`src/rtl/reflow_scoreboard.sv`:
```
`default_nettype none
// +----------------------------------------------------------------------------+
// | reflow_scoreboard: in-flight writer tracker with operand forwarding/stall  |
// | Revision: 1.0                                                              |
// +----------------------------------------------------------------------------+
module reflow_scoreboard #(
   parameter int DATA_W   = 32,
   parameter int ADDR_W   = 5,
   parameter int DEPTH    = 3,
   parameter int NUM_RD   = 2,
   parameter int FILL_IDX = 1
) (
   input  logic                     clk,
   input  logic                     rst,
   input  logic                     hold,
   input  logic                     flush,
   input  logic                     in_en,
   input  logic [ADDR_W-1:0]        in_req,
   input  logic [DATA_W-1:0]        in_data,
   input  logic                     in_ready,
   input  logic                     fill_en,
   input  logic [DATA_W-1:0]        fill_data,
   input  logic [NUM_RD*ADDR_W-1:0] rd_req,
   input  logic [NUM_RD*DATA_W-1:0] rd_origin,
   output logic [NUM_RD*DATA_W-1:0] rd_data,
   output logic                     stall,
   output logic [15:0]              stall_cnt
);

   logic              r_valid [DEPTH];
   logic [ADDR_W-1:0] r_req   [DEPTH];
   logic [DATA_W-1:0] r_data  [DEPTH];
   logic              r_ready [DEPTH];
   logic [15:0]       r_stall_cnt;
   logic [NUM_RD-1:0] w_port_stall;
   logic              w_fill_hit;

   assign w_fill_hit = fill_en && r_valid[FILL_IDX] && !r_ready[FILL_IDX];

   always_ff @(posedge clk) begin
      if (rst) begin
         for (int i = 0; i < DEPTH; i++) begin
            r_valid[i] <= 1'b0;
            r_ready[i] <= 1'b0;
         end
         r_stall_cnt <= '0;
      end else begin
         if (stall && (r_stall_cnt != 16'hFFFF)) begin
            r_stall_cnt <= r_stall_cnt + 16'd1;
         end
         if (flush) begin
            for (int i = 0; i < DEPTH; i++) begin
               r_valid[i] <= 1'b0;
            end
         end else if (!hold) begin
            r_valid[0] <= in_en && (in_req != '0);
            r_req[0]   <= in_req;
            r_data[0]  <= in_data;
            r_ready[0] <= in_ready;
            for (int i = 1; i < DEPTH; i++) begin
               r_valid[i] <= r_valid[i-1];
               r_req[i]   <= r_req[i-1];
               // a late result lands in the entry as it moves one stage older
               if ((i - 1 == FILL_IDX) && w_fill_hit) begin
                  r_data[i]  <= fill_data;
                  r_ready[i] <= 1'b1;
               end else begin
                  r_data[i]  <= r_data[i-1];
                  r_ready[i] <= r_ready[i-1];
               end
            end
         end else if (w_fill_hit) begin
            r_data[FILL_IDX]  <= fill_data;
            r_ready[FILL_IDX] <= 1'b1;
         end
      end
   end

   for (genvar k = 0; k < NUM_RD; k++) begin : g_port
      logic [ADDR_W-1:0] w_sel;
      logic              w_hit;
      logic              w_hit_ready;
      logic [DATA_W-1:0] w_hit_data;

      assign w_sel = rd_req[k*ADDR_W +: ADDR_W];

      // oldest-to-youngest scan so the youngest match is the last one kept
      always_comb begin
         w_hit       = 1'b0;
         w_hit_ready = 1'b0;
         w_hit_data  = '0;
         for (int i = DEPTH - 1; i >= 0; i--) begin
            if (r_valid[i] && (r_req[i] == w_sel) && (w_sel != '0)) begin
               w_hit       = 1'b1;
               w_hit_ready = r_ready[i];
               w_hit_data  = r_data[i];
            end
         end
      end

      assign rd_data[k*DATA_W +: DATA_W] = (w_hit && w_hit_ready) ? w_hit_data
                                                                   : rd_origin[k*DATA_W +: DATA_W];
      assign w_port_stall[k] = w_hit && !w_hit_ready;
   end

   assign stall     = |w_port_stall;
   assign stall_cnt = r_stall_cnt;

endmodule
`default_nettype wire

```
`config.mk`:
```
export PLATFORM = ihp-sg13g2
export DESIGN_NAME = reflow_scoreboard
export DESIGN_NICKNAME = d
export VERILOG_FILES = /design/src/rtl/reflow_scoreboard.sv
export SDC_FILE = /design/constraint.sdc
export NUM_CORES = 1
export LEC_CHECK = 0
export BUFFER_PORTS_ARGS = -buffer_cell sg13g2_buf_2
export CAP_MARGIN = 30
export CELL_PAD_IN_SITES_DETAIL_PLACEMENT = 1
export CELL_PAD_IN_SITES_GLOBAL_PLACEMENT = 2
export CORE_MARGIN = 22
export CORE_UTILIZATION = 38
export CTS_BUF_LIST = sg13g2_buf_8
export CTS_CLUSTER_DIAMETER = 50
export DETAILED_ROUTE_END_ITERATION = 10
export PLACE_DENSITY = 0.86
export SYNTH_ARGS = -nofsm -noshare
export SYNTH_HDL_FRONTEND = slang
export SYNTH_SLANG_ARGS = --single-unit
export TNS_END_PERCENT = 100
```
`constraint.sdc`:
```
create_clock -name clk -period 3 [get_ports clk]
set_clock_uncertainty 0.15 [all_clocks]
set_input_delay 0.6 -clock clk [delete_from_list [all_inputs] [get_ports clk]]
set_output_delay 0.6 -clock clk [all_outputs]
set_load 0.01 [all_outputs]
```
`ihp-sg13g2_excerpts/config.mk`:
```
# From ihp-sg13g2/config.mk (excerpt)
# A value set with ?= is a default, which the design's own settings replace.
export DONT_USE_CELLS += \
sg13g2_lgcp_1 \
sg13g2_sighold \
sg13g2_slgcp_1 \
sg13g2_dfrbp_2
export CORE_MARGIN ?= 17.5
export PLACE_DENSITY ?= 0.65
export MIN_ROUTING_LAYER    ?= Metal2
export MAX_ROUTING_LAYER    ?= Metal5
```
`ihp-sg13g2_excerpts/tech.lef`:
```
# From ihp-sg13g2/lef/sg13g2_tech.lef (excerpt)
LAYER Metal2
  TYPE ROUTING ;
  DIRECTION VERTICAL ;
  PITCH 0.48 ;
  WIDTH 0.20 ;
END Metal2
LAYER Metal3
  TYPE ROUTING ;
  DIRECTION HORIZONTAL ;
  PITCH 0.42 ;
  WIDTH 0.20 ;
END Metal3
LAYER Metal4
  TYPE ROUTING ;
  DIRECTION VERTICAL ;
  PITCH 0.48 ;
  WIDTH 0.20 ;
END Metal4
LAYER Metal5
  TYPE ROUTING ;
  DIRECTION HORIZONTAL ;
  PITCH 0.42 ;
  WIDTH 0.20 ;
END Metal5
# From ihp-sg13g2/lef/sg13g2_stdcell.lef (excerpt)
SITE CoreSite
  CLASS CORE ;
  SIZE 0.48 BY 3.78 ;
END CoreSite
```
`ihp-sg13g2_excerpts/setRC.tcl`:
```
# From ihp-sg13g2/setRC.tcl (excerpt)
# kohm/um and pF/um, for estimates until the routed wires are extracted.
set_layer_rc -layer Metal2 -resistance 2.53519E-03 -capacitance 1.69121E-04
set_layer_rc -layer Metal3 -resistance 1.54329E-03 -capacitance 1.82832E-04
set_layer_rc -layer Metal4 -resistance 6.31424E-04 -capacitance 1.66454E-04
set_layer_rc -layer Metal5 -resistance 6.84051E-04 -capacitance 8.57431E-05
set_wire_rc -signal -resistance 2.07259E-03 -capacitance 1.73072E-04
set_wire_rc -clock -resistance 2.48603E-03 -capacitance 1.44812E-04
```
`ihp-sg13g2_excerpts/cells.lib`:
```
/* Parts of the Liberty data used for synthesis and timing (excerpt, values as in the source). It
   holds, for a selection of cell families, the type with the most instances after synthesis of run
   1. Some cells of the worst setup path after synthesis of run 1 are included. Delay tables are
   given for some arcs of that path, cut to the rows and columns near its slews and loads. Where
   several tables fit an arc's edges, the slowest sets its delay; tables that set no delay on this
   path are left out. Further tables are examples, with their first few index points only.
   Everything else is left out. */
/* ihp-sg13g2/lib/sg13g2_stdcell_typ_1p20V_25C.lib */
library (sg13g2_stdcell_typ_1p20V_25C) {
  delay_model : table_lookup;
  capacitive_load_unit (1,pf);
  leakage_power_unit : "1pW";
  time_unit : "1ns";
  voltage_unit : "1V";
  input_threshold_pct_fall : 50;
  input_threshold_pct_rise : 50;
  nom_temperature : 25;
  nom_voltage : 1.2;
  output_threshold_pct_fall : 50;
  output_threshold_pct_rise : 50;
  slew_lower_threshold_pct_fall : 20;
  slew_lower_threshold_pct_rise : 20;
  slew_upper_threshold_pct_fall : 80;
  slew_upper_threshold_pct_rise : 80;
  operating_conditions (sg13g2_stdcell_typ_1p20V_25C) {
    process : 1;
    temperature : 25;
    voltage : 1.2;
  }
  lu_table_template (TIMING_DELAY_7x7ds1) {
    variable_1 : input_net_transition;
    variable_2 : total_output_net_capacitance;
  }
  power_lut_template (passive_POWER_7x1ds1) {
    variable_1 : input_transition_time;
  }
  cell (sg13g2_a21o_1) {
    area : 12.7008;
    pin (X) {
      direction : "output";
      function : "((A1*A2)+B1)";
      timing () {
        related_pin : "A1";
        timing_sense : positive_unate;
        timing_type : combinational;
        when : "!B1";
        cell_fall (TIMING_DELAY_7x7ds1) {
          index_1 ("0.0186, 0.0966");
          index_2 ("0.001, 0.0234");
          values ( \
            "0.0920313, 0.15567", \
            "0.121914, 0.18623" \
          );
        }
      }
    }
    pin (A1) {
      direction : "input";
      capacitance : 0.00271758;
    }
    pin (A2) {
      direction : "input";
      capacitance : 0.00280734;
    }
    pin (B1) {
      direction : "input";
      capacitance : 0.00263163;
    }
  }
  cell (sg13g2_a221oi_1) {
    area : 14.5152;
    pin (Y) {
      direction : "output";
      function : "!((A1*A2)+(B1*B2)+C1)";
      timing () {
        related_pin : "B2";
        timing_sense : negative_unate;
        timing_type : combinational;
        when : "(A1 * !A2 * B1 * !C1)";
        cell_rise (TIMING_DELAY_7x7ds1) {
          index_1 ("0.0186, 0.0966, 0.174");
          index_2 ("0.001, 0.0234");
          values ( \
            "0.107336, 0.3069", \
            "0.136267, 0.33759", \
            "0.157489, 0.364341" \
          );
        }
      }
    }
    pin (A1) {
      direction : "input";
      capacitance : 0.00296655;
    }
    pin (A2) {
      direction : "input";
      capacitance : 0.00300247;
    }
    pin (B1) {
      direction : "input";
      capacitance : 0.00292453;
    }
    pin (B2) {
      direction : "input";
      capacitance : 0.00302059;
    }
    pin (C1) {
      direction : "input";
      capacitance : 0.0028559;
    }
  }
  cell (sg13g2_a22oi_1) {
    area : 10.8486;
    cell_leakage_power : 138.865;
    pin (Y) {
      direction : "output";
      function : "!((A1*A2)+(B1*B2))";
    }
    pin (A1) {
      direction : "input";
      capacitance : 0.00310361;
    }
    pin (A2) {
      direction : "input";
      capacitance : 0.00309569;
    }
    pin (B1) {
      direction : "input";
      capacitance : 0.00303787;
    }
    pin (B2) {
      direction : "input";
      capacitance : 0.00301539;
    }
  }
  cell (sg13g2_and2_1) {
    area : 9.072;
    pin (X) {
      direction : "output";
      function : "(A*B)";
      timing () {
        related_pin : "A";
        timing_sense : positive_unate;
        timing_type : combinational;
        cell_fall (TIMING_DELAY_7x7ds1) {
          index_1 ("0.0186, 0.0966, 0.174");
          index_2 ("0.001, 0.0234");
          values ( \
            "0.0563805, 0.112298", \
            "0.0899375, 0.147249", \
            "0.110853, 0.169767" \
          );
        }
      }
    }
    pin (A) {
      direction : "input";
      capacitance : 0.00254256;
    }
    pin (B) {
      direction : "input";
      capacitance : 0.00253612;
    }
  }
  cell (sg13g2_and3_1) {
    area : 12.7008;
    pin (X) {
      direction : "output";
      function : "(A*B*C)";
      timing () {
        related_pin : "C";
        timing_sense : positive_unate;
        timing_type : combinational;
        cell_rise (TIMING_DELAY_7x7ds1) {
          index_1 ("0.0186, 0.0966, 0.174, 0.3294");
          index_2 ("0.001, 0.0234");
          values ( \
            "0.102966, 0.178324", \
            "0.132, 0.208011", \
            "0.152779, 0.230248", \
            "0.18448, 0.264937" \
          );
        }
      }
    }
    pin (A) {
      direction : "input";
      capacitance : 0.00253572;
    }
    pin (B) {
      direction : "input";
      capacitance : 0.00251441;
    }
    pin (C) {
      direction : "input";
      capacitance : 0.00252248;
    }
  }
  cell (sg13g2_buf_8) {
    area : 23.5872;
    pin (X) {
      direction : "output";
      function : "A";
      timing () {
        related_pin : "A";
        timing_sense : positive_unate;
        timing_type : combinational;
        cell_fall (TIMING_DELAY_7x7ds1) {
          index_1 ("0.0186, 0.0966");
          index_2 ("0.001, 0.1872");
          values ( \
            "0.0630408, 0.128584", \
            "0.100198, 0.166951" \
          );
        }
      }
    }
    pin (A) {
      direction : "input";
      capacitance : 0.00856578;
    }
  }
  cell (sg13g2_dfrbpq_1) {
    area : 48.9888;
    cell_leakage_power : 510.516;
    pin (Q) {
      direction : "output";
      function : "IQ";
    }
    pin (CLK) {
      direction : "input";
      capacitance : 0.00276968;
      internal_power () {
        rise_power (passive_POWER_7x1ds1) {
          index_1 ("0.0186, 0.0966, 0.174");
          values ( \
            "0.0110468, 0.0106605, 0.0106869" \
          );
        }
      }
    }
    pin (D) {
      direction : "input";
      capacitance : 0.00141962;
    }
    pin (RESET_B) {
      direction : "input";
      capacitance : 0.00508666;
    }
    ff (IQ,IQN) {
      clear : "RESET_B'";
      clocked_on : "CLK";
      next_state : "D";
    }
  }
  cell (sg13g2_mux2_1) {
    area : 18.144;
    cell_leakage_power : 246.339;
    pin (X) {
      direction : "output";
      function : "(!S*A0)+(S*A1)";
    }
    pin (A0) {
      direction : "input";
      capacitance : 0.00278055;
    }
    pin (A1) {
      direction : "input";
      capacitance : 0.00288461;
    }
    pin (S) {
      direction : "input";
      capacitance : 0.00505031;
    }
  }
  cell (sg13g2_nand2_1) {
    area : 7.2576;
    cell_leakage_power : 81.2456;
    pin (Y) {
      direction : "output";
      function : "!(A*B)";
    }
    pin (A) {
      direction : "input";
      capacitance : 0.00288593;
    }
    pin (B) {
      direction : "input";
      capacitance : 0.00297812;
    }
  }
  cell (sg13g2_nand2_2) {
    area : 10.8864;
    pin (Y) {
      direction : "output";
      function : "!(A*B)";
      timing () {
        related_pin : "B";
        timing_sense : negative_unate;
        timing_type : combinational;
        cell_fall (TIMING_DELAY_7x7ds1) {
          index_1 ("0.0186, 0.0966");
          index_2 ("0.001, 0.0468");
          values ( \
            "0.0335398, 0.133185", \
            "0.0573555, 0.170153" \
          );
        }
      }
    }
    pin (A) {
      direction : "input";
      capacitance : 0.00559162;
    }
    pin (B) {
      direction : "input";
      capacitance : 0.00571313;
    }
  }
  cell (sg13g2_o21ai_1) {
    area : 9.072;
    cell_leakage_power : 126.64;
    pin (Y) {
      direction : "output";
      function : "!((A1+A2)*B1)";
    }
    pin (A1) {
      direction : "input";
      capacitance : 0.00337155;
    }
    pin (A2) {
      direction : "input";
      capacitance : 0.0033406;
    }
    pin (B1) {
      direction : "input";
      capacitance : 0.00320963;
    }
  }
  cell (sg13g2_or2_1) {
    area : 9.072;
    pin (X) {
      direction : "output";
      function : "(A+B)";
      timing () {
        related_pin : "A";
        timing_sense : positive_unate;
        timing_type : combinational;
        cell_fall (TIMING_DELAY_7x7ds1) {
          index_1 ("0.0186, 0.0966, 0.174");
          index_2 ("0.001, 0.0234, 0.039");
          values ( \
            "0.0927283, 0.157376, 0.193404", \
            "0.122088, 0.187558, 0.223618", \
            "0.142595, 0.209748, 0.246085" \
          );
        }
      }
    }
    pin (A) {
      direction : "input";
      capacitance : 0.00246875;
    }
    pin (B) {
      direction : "input";
      capacitance : 0.00229712;
    }
  }
}
```
Yosys cells after proc, flatten, opt, wreduce, memory -nomap -nowiden --
Memory sizes are Yosys's and may differ from the RTL's. Cells that the tools add are included.
Operators by class: add/sub/neg operators 1, eq/ne operators 7, mux-type cells 56, bitwise operators 13, reduce and logical (&&, ||, !) cells 27
Operator list (count):
- 2-to-1 mux 32 bit | 10
- 2-to-1 mux 1 bit | 46
- == test 5 bit | 6
- logical AND 1 bit | 20
- adder 16 x 1 -> 16 bit (second input constant) | 1
- != test 16 bit (second input constant) | 1
- nonzero test 5 bit | 3
- OR 1 bit | 13
- zero test 1 bit | 3
- OR reduction 2 bit | 1
Storage, ports and cells: register bits after elaboration 16, memory bits (writable) 117, bits of input ports 150, word-level logic and storage cells 109, memories kept 4
Memory list:
- r_data | depth 3, width 32, rd ports 3, clocked after Yosys merged registers in 0, write ports 3, line 32 | logic [DATA_W-1:0] r_data [DEPTH];
- r_req | depth 3, width 5, rd ports 3, clocked after Yosys merged registers in 0, write ports 3, line 31 | logic [ADDR_W-1:0] r_req [DEPTH];
- r_ready | depth 3, width 1, rd ports 3, clocked after Yosys merged registers in 0, write ports 3, line 33 | logic r_ready [DEPTH];
- r_valid | depth 3, width 1, rd ports 3, clocked after Yosys merged registers in 0, write ports 3, line 30 | logic r_valid [DEPTH];

Logic depth before layout (Yosys ltp) --
Gate-level depths: netlist of run 1.
depth after elaboration 10, gate-level depth with buffers 12

Worst setup path before layout of run 1 --
Ideal clock, no wire load.
path kind input port to output port, start point input port rd_req[9], end point output port rd_data[33], data arrival time 1.778 ns, setup slack 0.472 ns, cell stages on the path 12, path buffers 5, path through buf_8 > or2_1 > a221oi_1 > and3_1 > buf_4 > nand2_2 > a21o_1 > buf_4 > and2_1 > buf_8 > buf_16 > a21o_1
On the way: cells in the longest elaborated chain, start to end 8, elaborated cells between the ends (all ways) 21, those cells by class eq/ne (3); mux (10); reduce/logical (8)
Ends and longest elaborated chain:
- start: declaration | line 23 | input logic [NUM_RD*ADDR_W-1:0] rd_req,
- == test 5 bit | line 93 | if (r_valid[i] && (r_req[i] == w_sel) && (w_sel != '0)) begin
- logical AND 1 bit (2 in series) | line 93
- 2-to-1 mux 1 bit (3 in series) | line 93
- logical AND 1 bit | line 101 | assign rd_data[k*DATA_W +: DATA_W] = (w_hit && w_hit_ready) ? w_hit_data
- 2-to-1 mux 32 bit * | line 101
- end: declaration | line 25 | output logic [NUM_RD*DATA_W-1:0] rd_data,
Every way passes the cells marked *; elsewhere a longest branch is shown, timed or not.

Worst setup path in the final report of run 1 --
start point input port rd_req[3], end point output port rd_data[9]
The elaborated chain is that of the path after synthesis.

Cells and area after synthesis of run 1, for the excerpt's cell types --
Cells by type:
- nand2_1 | count 145, total area 1052.4 um2
- dfrbpq_1 | count 133, total area 6515.5 um2
- a22oi_1 | count 98, total area 1063.2 um2
- o21ai_1 | count 83, total area 753.0 um2
- a21o_1 | count 67, total area 851.0 um2
- mux2_1 | count 52, total area 943.5 um2
- and2_1 | count 43, total area 390.1 um2
- or2_1 | count 8, total area 72.6 um2
- buf_8 | count 7, total area 165.1 um2
- a221oi_1 | count 7, total area 101.6 um2
- and3_1 | count 5, total area 63.5 um2
- nand2_2 | count 1, total area 10.9 um2
- types not in the excerpt (25) | count 302, total area 3057.3 um2
- total | count 951, total area 15039.5 um2

Slew, load and delay along the worst setup path after synthesis of run 1 --
Ideal clock, no wire load.
Start of the path: path kind input port to output port, arrival at the input port 0.6000 ns
Arc by arc:
- buf_8 | pins A -> X, edges fall -> fall, input transition 0.0000 ns, output load 0.0217 pF, arc delay 0.0614 ns, arrival at the output 0.6614 ns
- or2_1 | pins A -> X, edges fall -> fall, input transition 0.0231 ns, output load 0.0060 pF, arc delay 0.1087 ns, arrival at the output 0.7702 ns
- a221oi_1 | pins B2 -> Y, edges fall -> rise, input transition 0.0372 ns, output load 0.0058 pF, arc delay 0.1566 ns, arrival at the output 0.9268 ns
- and3_1 | pins C -> X, edges rise -> rise, input transition 0.1414 ns, output load 0.0039 pF, arc delay 0.1538 ns, arrival at the output 1.0806 ns
- buf_4 | pins A -> X, edges rise -> rise, input transition 0.0369 ns, output load 0.0191 pF, arc delay 0.0955 ns, arrival at the output 1.1761 ns
- nand2_2 | pins B -> Y, edges rise -> fall, input transition 0.0370 ns, output load 0.0027 pF, arc delay 0.0430 ns, arrival at the output 1.2192 ns
- a21o_1 | pins A1 -> X, edges fall -> fall, input transition 0.0340 ns, output load 0.0036 pF, arc delay 0.1052 ns, arrival at the output 1.3244 ns
- buf_4 | pins A -> X, edges fall -> fall, input transition 0.0296 ns, output load 0.0168 pF, arc delay 0.0787 ns, arrival at the output 1.4031 ns
- and2_1 | pins A -> X, edges fall -> fall, input transition 0.0283 ns, output load 0.0084 pF, arc delay 0.0791 ns, arrival at the output 1.4822 ns
- buf_8 | pins A -> X, edges fall -> fall, input transition 0.0376 ns, output load 0.0558 pF, arc delay 0.0915 ns, arrival at the output 1.5737 ns
- buf_16 | pins A -> X, edges fall -> fall, input transition 0.0367 ns, output load 0.0276 pF, arc delay 0.0765 ns, arrival at the output 1.6502 ns
- a21o_1 | pins A2 -> X, edges fall -> fall, input transition 0.0218 ns, output load 0.0100 pF, arc delay 0.1278 ns, arrival at the output 1.7779 ns
At the end point: data arrival time 1.7779 ns, data required time 2.2500 ns, setup slack 0.4721 ns

==> results of run 1 <==
[state kept, by name (all words and copies together), names as in the netlist]
name,count
r_req,15
r_data,96
r_ready,3
stall_cnt,16
r_valid,3
[where the power goes]
| group | total, mW | switching [mW] | internal (mW) |
|---|---|---|---|
| Clock | 1.80 | 0.601 | 1.20 |
| Sequential | 3.05 | 0.233 | 2.82 |
| Combinational | 0.533 | 0.241 | 0.292 |
| Total | 5.39 | 1.07 | 4.31 |
[layout make-up]
cell class	instances	area [um^2]	area share (%)
timing repair buffer	342	3050	15.9
sequential	133	6520	34.0
multi-input combinational	716	7380	38.5
clock buffer	49	1160	6.02
inverter	16	90.7	0.473
tie	133	965	5.03
clock inverter	5	27.2	0.142
[worst register-to-register path, stage by stage, from the launching register on]
cell	delay (ns)
dfrbpq_1	0.23
or2_1	0.13
a221oi_1	0.25
and2_1	0.19
nand2_1	0.09
a22oi_1	0.17
buf_1	0.19
buf_1	0.15
buf_1	0.17
nand2b_1	0.11
a221oi_1	0.08
[cells by family after synthesis]
| group | after synthesis |
|---|---|
| other | 1 |
| DFF | 133 |
| muxes | 52 |
| buffers and inverters | 101 |
| AOI/OAI and AO/OA | 331 |
| and+or+nand+nor | 306 |
| xor gates and xnor gates | 27 |
[layout by cell type, fill, tap and decap left out]
cell type,synthesis,final
buf_2,12,248
nand2_1,145,145
dfrbpq_1,133,133
tiehi,1,133
a22oi_1,98,98
buf_1,51,86
o21ai_1,83,83
a21oi_1,76,76
a21o_1,67,67
buf_8,7,56
mux2_1,52,52
nor2_1,45,45
and2_1,43,43
xor2_1,23,23
inv_1,14,19
nor3_1,9,9
or2_1,8,8
or3_1,8,8
a221oi_1,7,7
nand3_1,7,7
nor4_1,7,7
nor2b_1,6,6
nand2b_1,6,6
and3_1,5,4
xnor2_1,4,4
nor3_2,3,3
nor4_2,3,3
nand4_1,3,3
or4_1,3,3
inv_2,2,2
nand3b_1,2,2
and3_2,0,1
nand2_2,1,1
and2_2,1,1
nor2_2,1,1
buf_4,6,1
[per-stage QoR]
stage / setup slack, ns / std cells / hold WS, ns / utilization (%) / area (um^2)
2_1_floorplan: 0.472 / 1083 / 0.139 / - / 16000
3_3_place_gp: 0.0529 / 1339 / 0.152 / 46.1 / 18000
4_1_cts: 0.0350 / 1393 / 0.166 / 49.1 / 19200
6_report: 0.120 / 1394 / 0.164 / 49.1 / 19200
5_1_grt: 0.00705 / 1394 / 0.184 / 49.1 / 19200
3_5_place_dp: 0.0384 / 1339 / 0.159 / 46.1 / 18000
[layer usage]
metal / share of wire, % / vias up
Metal1: - / 4227
Metal2: 52 / 3613
Metal3: 46 / 115
Metal4: 1.7 / 0
Metal5: 0 / -
[path summary, 6_finish.rpt]
check,startpoint,endpoint,slack [ns],cells past startpoint
setup / recovery,rd_req[3],rd_data[9],0.12,10
hold / removal,r_data[1][17]$_DFFE_PP_,r_data[1][17]$_DFFE_PP_,0.16,2
setup reg to reg,r_req[0][3]$_DFFE_PP_,stall_cnt[14]$_SDFFE_PP0P_,0.96,10
hold reg to reg,r_data[1][17]$_DFFE_PP_,r_data[1][17]$_DFFE_PP_,0.16,2
[what timing repair did]
item | 4_1_cts | 5_1_grt
resized for setup | 0 | 6
setup buffers | 0 | 1
endpoints found under the setup margin | 0 | 30
==> impl_metrics.json, run 1 <==
{
  "maxCapViolations": 0,
  "synth.avg_cell_area_um2": 15.8,
  "antenna_found_initial": 0,
  "ys_ff_latch": 133,
  "synth_area_leader_cell": "dfrbpq_1",
  "routed_via_density": 5.71,
  "grt_pass1_vias": 8718,
  "tightest_slew_ns": 0.530,
  "path_buf_inv": 4,
  "hold_path.class": "flip-flop to flip-flop",
  "fillers": 2787,
  "grtUsagemetal2_pct": 22.7,
  "die_w_um": 243,
  "syn2layout_area_growth_pct": 27.6,
  "grt_use_metal3_pct": 15.5,
  "wl_per_cell_um": 30.0,
  "critical_path_required_ns": 2.25,
  "power_density_nw_per_um2": 281,
  "p_leak_nw": 1210,
  "finalMaxSlewViolations": 0,
  "synth_common_cells": "nand2_1 (145), dfrbpq_1 (133), a22oi_1 (98)",
  "metal3WireLength_mm": 19.2,
  "ys.flop_type": "dfrbpq_1",
  "grt_max_degree": 17,
  "finalPower_mw": 5.39,
  "io_buffer_count": 230,
  "root_buffer": "buf_8",
  "crit_family": "buffers and inverters",
  "violations": "fanout limit",
  "die_h_um": 243,
  "ys_warn_count": 2,
  "finalSetupViolations": 0,
  "dp_hpwl_mm": 33.9,
  "fmax_mhz": 347,
  "post-synth-top-count-cell": "nand2_1",
  "insertion_delay_ns": 0.30,
  "grt-ovfl-total": 0,
  "busiest_layer": "Metal2",
  "worstSetupPathType": "input pin to output pin",
  "layout-drive-gt1-share_pct": 22.7,
  "start_kind": "input pin",
  "timing.final.crit_share_pct": 96.0,
  "start_util_pct": 38.5,
  "cts.sinks": 133,
  "taps": 0,
  "cts_tree": "built",
  "ys_seq_area_share_pct": 43.3,
  "cp-end-kind": "output pin",
  "wl_mm": 41.9,
  "ant_nets": 0,
  "synth.distinct_cells": 37,
  "ioPinCount": 231,
  "metal4_length_um": 726,
  "crit_slowest_cell": "or4_1",
  "dieArea_um2": 59000,
  "yosys.area.top_type_share_pct": 43.3,
  "ys_top_cells_by_area": "dfrbpq_1 (43%), a22oi_1 (7.1%), nand2_1 (7.0%)",
  "drc": 0,
  "ctsLongestPathBuffers": 3,
  "cts.hold.buffers_added": 0,
  "dr.pass1.iters": 5,
  "synth_area_um2": 15000,
  "grt_pass1_wl_mm": 62.8,
  "track_usage_pct": 9.36,
  "tns_ns": 0,
  "path_clk_slew_ns": 0.02,
  "status": "finished with violations",
  "num_rows": 52,
  "final_hold_viol_count": 0,
  "grt_util_metal4_pct": 0,
  "diodes": 0,
  "relSlewSlack_pct": 78.9,
  "crit_fanout": 6,
  "vias": 7955,
  "wl_metal2_mm": 21.9,
  "cpPeakStageDelay_ns": 0.27,
  "h-tree-depth": 5,
  "synth-xor-area-share_pct": 2.61,
  "gp_congestion": 0.593,
  "drv_fanout": 1,
  "crit_chain": "buf_2 > xor2_1 > or4_1 > nor3_2 > buf_1 > buf_1 > a22oi_1 > o21ai_1 > a21o_1 > buf_2",
  "synth_compound_area_share_pct": 23.0,
  "core_um2": 39100,
  "muxShareOfSynthArea_pct": 6.27,
  "drt_iter0_drc": 378,
  "irDropWorstVdd_uv": 6550,
  "synth_comb_area_leader": "compound AO/OA/AOI/OAI gates",
  "fin_crit_ns": 2.88,
  "fin_nets": 1541,
  "yosys.area_share.simple_pct": 17.2,
  "rsz0062_at_grt": "no",
  "cts_buffers": 49,
  "worstPathArrival_ns": 2.13,
  "synth_cells": 951
}
Note: power is estimated with default switching activity, not from simulation.
==> run 2: changes to the inputs <==
--- a/config.mk
+++ b/config.mk
@@ -13,3 +13,2 @@
 export CORE_UTILIZATION = 38
-export CTS_BUF_LIST = sg13g2_buf_8
 export CTS_CLUSTER_DIAMETER = 50
==> constraint.sdc (replaced) <==
create_clock -name clk -period 3 [get_ports clk]
set_clock_uncertainty 0.15 [all_clocks]
set_input_delay 0 -clock clk [delete_from_list [all_inputs] [get_ports clk]]
set_output_delay 0 -clock clk [all_outputs]
set_load 0.01 [all_outputs]
==> impl_metrics.json, run 2 (synthesis gave the netlist of run 1 again) <==
{
  "critical_path_required_ns": 2.85,
  "crit_chain": "xor2_1 > or4_1 > o21ai_1 > nor3_1 > o21ai_1 > buf_1 > buf_1 > buf_1 > o21ai_1 > a21o_1 > buf_2",
  "root_buffer": "buf_8",
  "hold_start": "in_data[30]",
  "irDropWorstVdd_uv": 5160,
  "wl_mm": 43.3,
  "cts_tree": "built",
  "maxCapViolations": 0,
  "hold_path.class": "input pin to flip-flop",
  "fin_crit_ns": 2.74,
  "p_leak_nw": 1160,
  "finalSetupViolations": 0,
  "grt_pass1_wl_mm": 65.9,
  "power_density_nw_per_um2": 287,
  "layout_commonest_cell": "buf_2",
  "largest_register": "r_data",
  "path_clk_slew_ns": 0.03,
  "dp_hpwl_mm": 33.7,
  "wl_per_cell_um": 29.7,
  "cts_buffers": 49,
  "core_um2": 39100,
  "rsz0062_at_grt": "no",
  "dieArea_um2": 59000,
  "fillers": 2675,
  "track_usage_pct": 9.74,
  "fmax_mhz": 365,
  "path_buf_inv": 4,
  "worstPathArrival_ns": 2.59,
  "drt_iter0_drc": 351,
  "tns_ns": 0,
  "finalMaxSlewViolations": 0,
  "drc": 0,
  "start_util_pct": 38.5,
  "die_h_um": 243,
  "diodes": 0,
  "fin_nets": 1608,
  "critPathLaunch": "r_req[0][5]$_DFFE_PP_",
  "die_w_um": 243,
  "worstSetupPathType": "flip-flop to output pin",
  "multiInputGateArea_um2": 7380,
  "regArea_um2": 6520,
  "io_buffer_count": 230,
  "ctsLongestPathBuffers": 3,
  "final_hold_viol_count": 0,
  "r2r_start": "r_req[0][3]$_DFFE_PP_",
  "grt-ovfl-total": 0,
  "crit_slowest_cell": "o21ai_1",
  "ant_nets": 0,
  "drv_fanout": 1,
  "violations": "fanout limit",
  "cpPeakStageDelay_ns": 0.30,
  "layout-drive-gt1-share_pct": 20.0,
  "gp_congestion": 0.588,
  "taps": 0,
  "crit_fanout": 8,
  "cts.sinks": 133,
  "routed_via_density": 5.68,
  "h-tree-depth": 5,
  "finalPower_mw": 5.93,
  "cp-end-kind": "output pin",
  "num_rows": 52,
  "ioPinCount": 231,
  "largest_reg_flops": 96,
  "vias": 8299,
  "start_kind": "flip-flop",
  "mostFrequentLayoutCells": "buf_2 (231), nand2_1 (145), dfrbpq_1 (133), tiehi (133), a22oi_1 (98)",
  "relSlewSlack_pct": 77.5,
  "status": "finished with violations",
  "insertion_delay_ns": 0.37,
  "dr.pass1.iters": 4,
  "timing.final.crit_share_pct": 91.3,
  "grt_max_degree": 17,
  "grt_pass1_vias": 9148,
  "crit_family": "buffers and inverters",
  "tightest_slew_ns": 0.563,
  "antenna_found_initial": 0,
  "syn2layout_area_growth_pct": 37.3
}
==> run 2: cell count changes in the layout (fill, tap and decap cells not counted) <==
cell,before,now
and3_2,1,0
buf_1,86,92
buf_2,248,231
buf_8,56,34
dlygate4sd3_1,0,85
buf_4,1,0
buf_16,0,16
and3_1,4,5
==> run 2: what timing repair did <==
item	CTS	global route
hold buffers	84	1
hold endpoints to repair	125	1
setup buffers	0	0
resized for setup	0	0
==> run 2: power by group <==
part           switching, mW  internal [mW]  total, mW
clock                  0.675           1.58       2.26
combinational          0.257          0.353      0.611
sequential             0.235           2.82       3.06
==> run 2: per-stage QoR <==
| stage | area, um^2 | utilization [%] | std cells | hold WS [ns] | worst slack, ns |
|---|---|---|---|---|---|
| 6_report | 20700 | 52.9 | 1461 | 0.0333 | 0.262 |
| 3_5_place_dp | 17700 | 45.4 | 1322 | 0.0222 | 0.693 |
| 4_1_cts | 20600 | 52.9 | 1460 | 0.00620 | 0.251 |
| 3_3_place_gp | 17700 | 45.4 | 1322 | 0.0139 | 0.767 |
| 2_1_floorplan | 16000 | - | 1083 | -0.0544 | 1.47 |
| 5_1_grt | 20700 | 52.9 | 1461 | 0.00361 | 0.0391 |
==> run 2: layer usage <==
layer	track usage, %	wire, um	vias up
Metal4	0	579	0
Metal5	0	0	-
Metal2	24.5	23500	3834
Metal1	-	-	4363
Metal3	15.4	19200	102
==> run 2: area by class of cell <==
cell class | count | area share (%)
inverter | 16 | 0.439
multi-input combinational | 716 | 35.7
clock inverter | 5 | 0.132
clock buffer | 49 | 7.28
tie | 133 | 4.67
timing repair buffer | 409 | 20.2
sequential | 133 | 31.5
==> run 2: final timing paths <==
path              cells after the start                        end  slack [ns]
setup / recovery                     11                rd_data[29]        0.26
hold / removal                        3    r_data[0][30]$_DFFE_PP_        0.03
setup reg to reg                      9  stall_cnt[2]$_SDFFE_PP0P_        1.01
hold reg to reg                       2    r_data[1][22]$_DFFE_PP_        0.16
==> run 2: worst register-to-register path, stage by stage, from the launching register on <==
cell and delay, ns:
dfrbpq_1 0.22, or2_1 0.12, a221oi_1 0.23, and2_1 0.18, nand2_1 0.12, a22oi_1 0.24
buf_1 0.22, buf_1 0.20, or3_1 0.13, a21oi_1 0.06
==> run 3: changes to the inputs <==
- CORE_MARGIN: 22 -> default
==> impl_metrics.json, run 3 (synthesis gave the netlist of run 1 again) <==
{
  "start_kind": "flip-flop",
  "cpPeakStageDelay_ns": 0.27,
  "r2r_start": "r_valid[0][1]$_SDFFCE_PN0P_",
  "crit_fanout": 8,
  "crit_slowest_cell": "or4_1",
  "vias": 8425,
  "die_w_um": 234,
  "crit_end": "rd_data[30]",
  "status": "finished with violations",
  "num_rows": 52,
  "irDropWorstVdd_uv": 17500,
  "die_h_um": 234,
  "grt_pass1_wl_mm": 65.5,
  "tns_ns": 0,
  "crit_chain": "xor2_1 > or4_1 > nor3_2 > and2_1 > o21ai_1 > buf_1 > buf_1 > buf_1 > o21ai_1 > a21o_1 > buf_2",
  "final_hold_viol_count": 0,
  "p_leak_nw": 1160,
  "cts.sinks": 133,
  "diodes": 0,
  "ff2ff_setup_slack_ns": 0.94,
  "worstPathArrival_ns": 2.37,
  "insertion_delay_ns": 0.37,
  "dr.pass1.iters": 5,
  "fmax_mhz": 396,
  "largest_register": "r_data",
  "antenna_found_initial": 0,
  "metal4_length_um": 995,
  "rsz0062_at_grt": "no",
  "wl_mm": 43.1,
  "syn2layout_area_growth_pct": 36.4,
  "io_buffer_count": 230,
  "placed_cell_area_um2": 17700,
  "cp-end-kind": "output pin",
  "root_buffer": "buf_8",
  "post_cts_resized": 0,
  "path_clk_slew_ns": 0.03,
  "fin_crit_ns": 2.52,
  "critical_path_required_ns": 2.85,
  "fin_cells": 1450,
  "start_util_pct": 38.6,
  "finalSetupViolations": 0,
  "dieArea_um2": 54700,
  "drt_iter0_drc": 421,
  "ctsLongestPathBuffers": 3,
  "layout-drive-gt1-share_pct": 20.1,
  "h-tree-depth": 5,
  "drv_fanout": 1,
  "gp_congestion": 0.575,
  "layout_commonest_cell": "buf_2",
  "wl_per_cell_um": 29.7,
  "ioPinCount": 231,
  "track_usage_pct": 10.3,
  "finalMaxSlewViolations": 0,
  "maxCapViolations": 0,
  "hold_path.class": "input pin to flip-flop",
  "cts_buffers": 49,
  "wl_metal2_mm": 22.6,
  "tightest_slew_ns": 0.524,
  "stdcell_area_um2": 20500,
  "violations": "fanout limit",
  "r2r-end": "r_data[1][7]$_DFFE_PP_",
  "finalPower_mw": 5.92,
  "largest_reg_flops": 96,
  "dp_hpwl_mm": 33.0,
  "power_density_nw_per_um2": 289,
  "mostFrequentLayoutCells": "buf_2 (232), nand2_1 (145), dfrbpq_1 (133), tiehi (133), a22oi_1 (98)",
  "critPathLaunch": "r_req[0][5]$_DFFE_PP_",
  "metal3WireLength_mm": 19.4,
  "drc": 0,
  "taps": 0,
  "routed_via_density": 5.81,
  "ant_nets": 0,
  "grt_pass1_vias": 9086,
  "grt-ovfl-total": 0,
  "cts_tree": "built",
  "fin_nets": 1597,
  "core_um2": 39000,
  "relSlewSlack_pct": 79.1,
  "place_inst": 1316,
  "worstSetupPathType": "flip-flop to output pin",
  "timing.final.crit_share_pct": 84.1,
  "ff2ff_path_depth": 9,
  "grt_max_degree": 17,
  "critPathMostFrequentCell": "buf_1"
}
run 3: area by class of cell:
class / count / area (um^2)
timing repair buffer: 398 / 4040
sequential: 133 / 6520
multi-input combinational: 716 / 7380
clock inverter: 5 / 27.2
tie: 133 / 965
fill: 2689 / 18400
clock buffer: 49 / 1500
inverter: 16 / 90.7
run 3: worst min-delay path by stage:
stage / from / slack (ns) / to / cells past startpoint
floorplan: fill_data[15] / -0.05 / r_data[1][15]$_DFFE_PP_ / 2
global placement: in_data[16] / 0.04 / r_data[0][16]$_DFFE_PP_ / 2
detailed placement: in_ready / 0.03 / r_ready[0]$_DFFE_PP_ / 3
CTS: in_data[21] / 0.005 / r_data[0][21]$_DFFE_PP_ / 3
global route: in_data[27] / 0.003 / r_data[0][27]$_DFFE_PP_ / 3
finish: in_data[3] / 0.03 / r_data[0][3]$_DFFE_PP_ / 3
run 3: layer usage:
metal,global-route usage (%),vias up,part of all wire (%)
Metal4,0.167,12,2.3
Metal2,25.3,3944,52
Metal3,16.7,133,45
Metal1,-,4336,-
Metal5,0,-,0.24
run 3: power breakdown:
| part | switching [mW] | internal (mW) |
|---|---|---|
| combinational | 0.259 | 0.346 |
| clock | 0.684 | 1.58 |
| sequential | 0.230 | 2.82 |
| total | 1.17 | 4.75 |
run 3: per-stage QoR:
step | worst slack, ns | hold WS [ns] | util (%)
after CTS | 0.408 | 0.00545 | 52.7
after global placement | 0.913 | 0.0392 | 45.4
after floorplan | 1.47 | -0.0544 | -
after global routing | 0.241 | 0.00300 | 52.7
after detailed placement | 0.837 | 0.0254 | 45.4
final | 0.476 | 0.0324 | 52.7
run 3: timing repair:
item / 4_1_cts / 5_1_grt
endpoints found under the setup margin: 0 / 0
hold buffers: 80 / 0
setup buffers: 0 / 0
hold endpoints to repair: 119 / 0
run 3: critical path: cells and delay by family (launching register included):
kind	cells	cell delay (ns)
AND/OR/NAND/NOR	3	0.66
buffers and inverters	4	0.65
AO/OA/AOI/OAI	3	0.34
flip-flops	1	0.21
XOR/XNOR	1	0.13
